## src/rtl/alu_multiword_sequencer.sv

```systemverilog
// alu_multiword_sequencer: runs a WORDS x 16-bit operation on a 16-bit combinational ALU one word per clock, chaining carry and folding flags
module alu_multiword_sequencer #(
  parameter int WORDS = 4
) (
  input  logic                CLK,
  input  logic                RST,
  input  logic                START,
  input  logic [2:0]          OP,
  input  logic [16*WORDS-1:0] A_IN,
  input  logic [16*WORDS-1:0] B_IN,
  input  logic                CIN_IN,
  output logic                BUSY,
  output logic                DONE,
  output logic [16*WORDS-1:0] RESULT,
  output logic                C_OUT,
  output logic                Z_OUT,
  output logic                S_OUT,
  output logic                V_OUT,
  output logic [3:0]          ALU_FSEL,
  output logic [15:0]         ALU_ABUS,
  output logic [15:0]         ALU_BBUS,
  output logic                ALU_CIN,
  input  logic [15:0]         ALU_FOUT,
  input  logic                ALU_C,
  input  logic                ALU_Z,
  input  logic                ALU_S,
  input  logic                ALU_V
);
  localparam int W = 16 * WORDS;
  localparam int CW = $clog2(WORDS);
  localparam logic [CW-1:0] LAST = CW'(WORDS - 1);
  localparam logic [1:0] IDLE = 2'd0, RUN = 2'd1, FIN = 2'd2;
  localparam logic [2:0] ADD = 3'd0, SUB = 3'd1, SHL = 3'd2, SHR = 3'd3, ASR = 3'd4, RLC = 3'd5, RRC = 3'd6, MOV = 3'd7;
  logic [1:0] st;
  logic [CW-1:0] cnt, idx;
  logic [2:0] op_r;
  logic [W-1:0] a_r, b_r, wrk, wrk_nxt;
  logic cy, zacc, s_r, v_r, run, first, msw_first, msw_now, arith, cin_used;
  assign run = st == RUN;
  assign first = cnt == '0;
  assign msw_first = op_r == SHR || op_r == ASR || op_r == RRC;
  assign idx = msw_first ? LAST - cnt : cnt;
  assign msw_now = idx == LAST;
  assign arith = op_r == ADD || op_r == SUB;
  assign cin_used = arith || op_r == RLC || op_r == RRC;
  assign BUSY = st != IDLE;
  assign DONE = st == FIN;
  assign ALU_ABUS = run ? a_r[idx*16 +: 16] : 16'h0;
  assign ALU_BBUS = run && arith ? b_r[idx*16 +: 16] : 16'h0;
  assign ALU_CIN = run && (first ? cin_used && cy : cy);
  always_comb begin
    ALU_FSEL = !run        ? 4'b0000 :
               op_r == ADD ? 4'b0011 :
               op_r == SUB ? 4'b0100 :
               op_r == SHL ? (first ? 4'b1001 : 4'b1100) :
               op_r == SHR ? (first ? 4'b1010 : 4'b1101) :
               op_r == ASR ? (first ? 4'b1011 : 4'b1101) :
               op_r == RLC ? 4'b1100 :
               op_r == RRC ? 4'b1101 : 4'b0000;
  end
  always_comb begin
    wrk_nxt = wrk;
    wrk_nxt[idx*16 +: 16] = ALU_FOUT;
  end
  always_ff @(posedge CLK) begin
    if (RST) begin
      st <= IDLE;
      cnt <= '0;
      op_r <= ADD;
      a_r <= '0;
      b_r <= '0;
      wrk <= '0;
      cy <= 1'b0;
      zacc <= 1'b0;
      s_r <= 1'b0;
      v_r <= 1'b0;
      RESULT <= '0;
      C_OUT <= 1'b0;
      Z_OUT <= 1'b0;
      S_OUT <= 1'b0;
      V_OUT <= 1'b0;
    end else begin
      case (st)
        IDLE: if (START) begin
          a_r <= A_IN;
          b_r <= B_IN;
          op_r <= OP;
          cy <= CIN_IN;
          cnt <= '0;
          zacc <= 1'b1;
          st <= RUN;
        end
        RUN: begin
          wrk <= wrk_nxt;
          cy <= ALU_C;
          zacc <= zacc & ALU_Z;
          cnt <= cnt + 1'b1;
          if (msw_now) begin
            s_r <= ALU_S;
            v_r <= ALU_V;
          end
          if (cnt == LAST) begin
            st <= FIN;
            RESULT <= wrk_nxt;
            C_OUT <= op_r != MOV && ALU_C;
            Z_OUT <= zacc & ALU_Z;
            S_OUT <= msw_now ? ALU_S : s_r;
            V_OUT <= arith && (msw_now ? ALU_V : v_r);
          end
        end
        default: st <= IDLE;
      endcase
    end
  end
endmodule

```

## config.mk

```make
export PLATFORM = ihp-sg13g2
export DESIGN_NAME = alu_multiword_sequencer
export DESIGN_NICKNAME = d
export VERILOG_FILES = /design/src/rtl/alu_multiword_sequencer.sv
export SDC_FILE = /design/constraint.sdc
export NUM_CORES = 1
export LEC_CHECK = 0
export BUFFER_PORTS_ARGS = -buffer_cell sg13g2_buf_2
export CAP_MARGIN = 20
export CELL_PAD_IN_SITES_DETAIL_PLACEMENT = 0
export CELL_PAD_IN_SITES_GLOBAL_PLACEMENT = 1
export CORE_ASPECT_RATIO = 1.25
export CORE_MARGIN = 20
export CORE_UTILIZATION = 40
export DETAILED_ROUTE_END_ITERATION = 10
export PLACE_DENSITY_LB_ADDON = 0.25
export SYNTH_ARGS = -nofsm -noshare
export SYNTH_HDL_FRONTEND = slang
export SYNTH_SLANG_ARGS = --single-unit
```

## constraint.sdc

```tcl
create_clock -name CLK -period 1.8 [get_ports CLK]
set_input_delay 0 -clock CLK [delete_from_list [all_inputs] [get_ports CLK]]
set_output_delay 0 -clock CLK [all_outputs]
set_load 0.01 [all_outputs]
```

==> reports/qor.txt <==
========================================================================
Capture endpoint of the worst hold path                     b_r[39]$_SDFFE_PP0P_
R2r endpoint                                                wrk[36]$_SDFFE_PP0P_
Pins over their slew limit                                             0
Worst min-delay path startpoint                                 B_IN[39]
Max Freq                                                       0.603 GHz
Critical Path, Cell by Cell                                 buf_2 > nor2b_2 > nand3_1 > a21oi_2 > buf_2 > buf_1 > a22oi_1 > o21ai_1 > buf_2
Cell row count                                                        70
Root Driver                                                 sg13g2_buf_8
Minimum period implied by the final worst setup slack            1.66 ns
Antenna violations before repair                                       0
Post-synthesis cell type count                                        31
Wire length the detailed router placed on Metal2                 31.8 mm
Average routed wire per standard cell                            26.4 um
Worst Setup Path Type                                       flip-flop to primary output
Share of total power in the clock network                          36.0%
Max_cap viols                                                          0
Top Ports                                                            262
Proportion of synthesized chip area in sequential cells            56.3%
Worst Hold Slack                                                0.236 ns
Fill cell instance count of the final layout                        3067
Sum of negative setup slack                                         0 ns
CP arrival                                                       1.66 ns
Top cell family by delay on the critical path               buffers and inverters
Status                                                         completed
CP endpoint kind                                            primary output
Area grow syn2layout                                               39.7%
Switching portion of total power                                   16.8%
Total power                                                     15100 uW
Leak                                                             1.75 uW
Synthesized flop and latch total                                     270
Critical path's most frequent cell                          sg13g2_buf_2
Maximum fanout encountered on the critical timing path                 8
Skew final                                                    0.00581 ns
Tot GR Track Use                                                   9.58%
Worst slack, placed                                             0.209 ns
Slew headroom                                                      85.4%
DR pass1 iterations                                                    4
CP bufs+invs                                                           4
Required time at the worst-slack endpoint                        1.80 ns
Worst-Skew Late Latency                                          0.31 ns
Post-synthesis cell count                                           1419
Core footprint                                                57300 um^2
Die area                                                      79900 um^2
R2r startpoint                                              cnt[0]$_SDFFE_PP0P_
Hold Vio Cnt, Final                                                    0
Vias in the first global route                                     12400
Ratio of total power to cell area                            459 nW/um^2
Antenna fix cells                                                      0
TritonCTS Buffers                                                     43
Worst path setup slack after routing                            0.142 ns
Post-synthesis instance area                                  23500 um^2
Vertical die dimension                                            311 um
Element type at the critical path start                        flip-flop
Unrepaired setup endpoints after global routing                       no
Initial DRC count                                                    528
Reg2reg setup slack                                              0.17 ns
Multi-input gate area in the final layout                      8960 um^2
DRC viols                                                              0
Die extent in x                                                   257 um
Total congestion overflow after global routing                         0
Count of H-tree levels built during CTS                                3
Wirelength, routed                                               59.3 mm
Number of tap cells added at floorplan                                 0
Pin count of the biggest net entering global routing                   9
Total vias in the final route                                      12000
Transition time at the pin with the least slew margin           0.367 ns
CTS tree                                                            done
Pins over their fanout limit                                           0
Clock Sinks                                                          270
Top flip-flop cell by instance count after synthesis        sg13g2_dfrbpq_1
IR Drop Worst-Case VDD                                           11.0 mV
Final count of negative-setup-slack endpoints                          0
Biggest cell delay along the critical path                       0.18 ns
Metal4 wire length                                               2.06 mm
# nets final                                                        2391
Share of power burned in registers                                 56.3%
Syn_area_per_cell                                              16.6 um^2
R2R depth                                                              9
Initial standard-cell utilization of the core                      41.0%
Number of warnings reported in the yosys synthesis log                 1
Clk slew on worst S/H paths                                      0.03 ns
Detail Placement HPWL                                            46.3 mm
Worst-path cell with the longest stage delay                sg13g2_dfrbpq_1
Maximum buffer depth of the clock tree                                 3
Combinational cell fraction of total power                          7.7%
Cell internal pwr                                               12500 uW
Vias per inst                                                       5.35
Cells on Worst Hold Path                                               4
Final weighted congestion in routability-driven placement          0.566
Number of port buffers                                               261
Proportion of layout cells with a drive suffix above 1             18.0%
Period utilization                                                 92.1%
Net switching power                                              2540 uW
Total length of routed Metal3 wires                              25.4 mm
Worst hold path type                                        input port to flip-flop
First-pass GRT wire length                                       88.0 mm
FF+latch area                                                 13200 um^2
Antenna-violating nets left                                            0
========================================================================
-- Yosys cell counts (5+ instances only) --
cell,count,area (um^2)
sg13g2_nand2_2,17,185
sg13g2_nor2_1,159,1150
sg13g2_nor3_2,7,114
sg13g2_dfrbpq_1,270,13200
sg13g2_buf_8,8,189
sg13g2_nand3_1,6,54.4
sg13g2_a21oi_2,19,276
sg13g2_and2_1,5,45.4
sg13g2_o21ai_1,25,227
sg13g2_inv_1,7,38.1
sg13g2_mux2_1,32,581
sg13g2_a22oi_1,64,694
sg13g2_buf_4,21,305
sg13g2_nand2b_1,18,163
sg13g2_buf_1,60,435
sg13g2_nor3_1,60,544
sg13g2_nand2_1,376,2730
sg13g2_a21oi_1,212,1920
sg13g2_buf_2,30,272
-- how the worst max path moves through the flow --
stage	from	to	slack [ns]	cells after the start
after floorplan	op_r[0]$_SDFFE_PP0P_	RESULT[4]$_SDFFE_PP0P_	0.56	8
after global placement	cnt[1]$_SDFFE_PP0P_	ALU_ABUS[6]	0.20	8
after detailed placement	cnt[1]$_SDFFE_PP0P_	ALU_ABUS[7]	0.21	8
after CTS	st[1]$_SDFFE_PP0P_	ALU_ABUS[7]	0.002	7
after global routing	cnt[1]$_SDFFE_PP0P_	ALU_ABUS[8]	0.005	10
final	cnt[1]$_SDFFE_PP0P_	ALU_ABUS[11]	0.14	9
-- through the flow --
stage          cells  utilization (%)  cell area [um^2]
2_1_floorplan   1688                -             25500
3_3_place_gp    2015             49.0             28000
3_5_place_dp    2015             49.0             28000
4_1_cts         2227             57.1             32700
5_1_grt         2241             57.3             32800
6_report        2241             57.3             32800
-- cells in the final DEF, fill, tap and decap left out, types with 4 or more instances in the layout --
cell type and instances:
sg13g2_o21ai_1 25, sg13g2_nor3_1 60, sg13g2_a21oi_2 19, sg13g2_nor2_1 159, sg13g2_a21oi_1 212, sg13g2_a221oi_1 4
sg13g2_dfrbpq_1 269, sg13g2_inv_1 7, sg13g2_and2_1 5, sg13g2_nand2_1 374, sg13g2_dlygate4sd3_1 154, sg13g2_mux2_1 32
sg13g2_tiehi 270, sg13g2_nor3_2 7, sg13g2_buf_2 289, sg13g2_a22oi_1 64, sg13g2_nand2_2 19, sg13g2_buf_8 19
sg13g2_nand2b_1 18, sg13g2_buf_1 169, sg13g2_buf_16 40, sg13g2_nand3_1 6
-- layout make-up --
class,instances,area share (%)
Clock buffer,49,6.17
Clock inverter,1,0.0221
Inverter,7,0.116
Multi-Input combinational cell,1020,27.3
Sequential cell,270,40.3
Tie cell,270,5.97
Timing Repair Buffer,624,20.2
-- routing by layer --
layer | track usage, % | vias to the layer above | part of all wire, %
Metal5 | 0 | - | 0.017
Metal4 | 0.488 | 4 | 3.5
Metal3 | 14.6 | 219 | 43
Metal2 | 24.2 | 5426 | 54
Metal1 | - | 6338 | -
-- cell families (layout without fill, tap and decap cells) --
group | after synthesis | after routing | share of synthesized area (%)
simple gates | 659 | 659 | 21.8
compound gates | 327 | 327 | 13.7
flops | 270 | 270 | 56.3
buf+inv | 128 | 681 | 5.66
mux | 32 | 32 | 2.47
xor+xnor | 2 | 2 | 0.123
other cells | 1 | 270 | 0.0309
-- worst min-delay path: stages --
cell and delay (ns):
sg13g2_dlygate4sd3_1 0.36, sg13g2_buf_2 0.08, sg13g2_nand2_1 0.03, sg13g2_a21oi_1 0.05
-- power by group through the flow --
stage	registers [uW]	clock network, uW	logic, uW
finish	8480	5420	1160
global route	8500	5700	1280
CTS	8480	5470	1140
detailed placement	8550	0	917
global placement	8550	0	902
floorplan	8510	0	580
-- state kept, by name (all words and copies together) (netlist names) --
signal,count
Z_OUT,1
S_OUT,1
zacc,1
V_OUT,1
s_r,1
cnt,2
st,2
cy,1
RESULT,64
b_r,64
C_OUT,1
op_r,3
a_r,64
wrk,64
-- timing repair --
action,CTS,global route
gates resized for setup,7,10
endpoints found under the setup margin,20,32
hold buffers,154,0
endpoints found under the hold margin,202,0
setup buffers,8,14
pin swaps,3,7
Note: power is estimated with default switching activity, not from simulation.
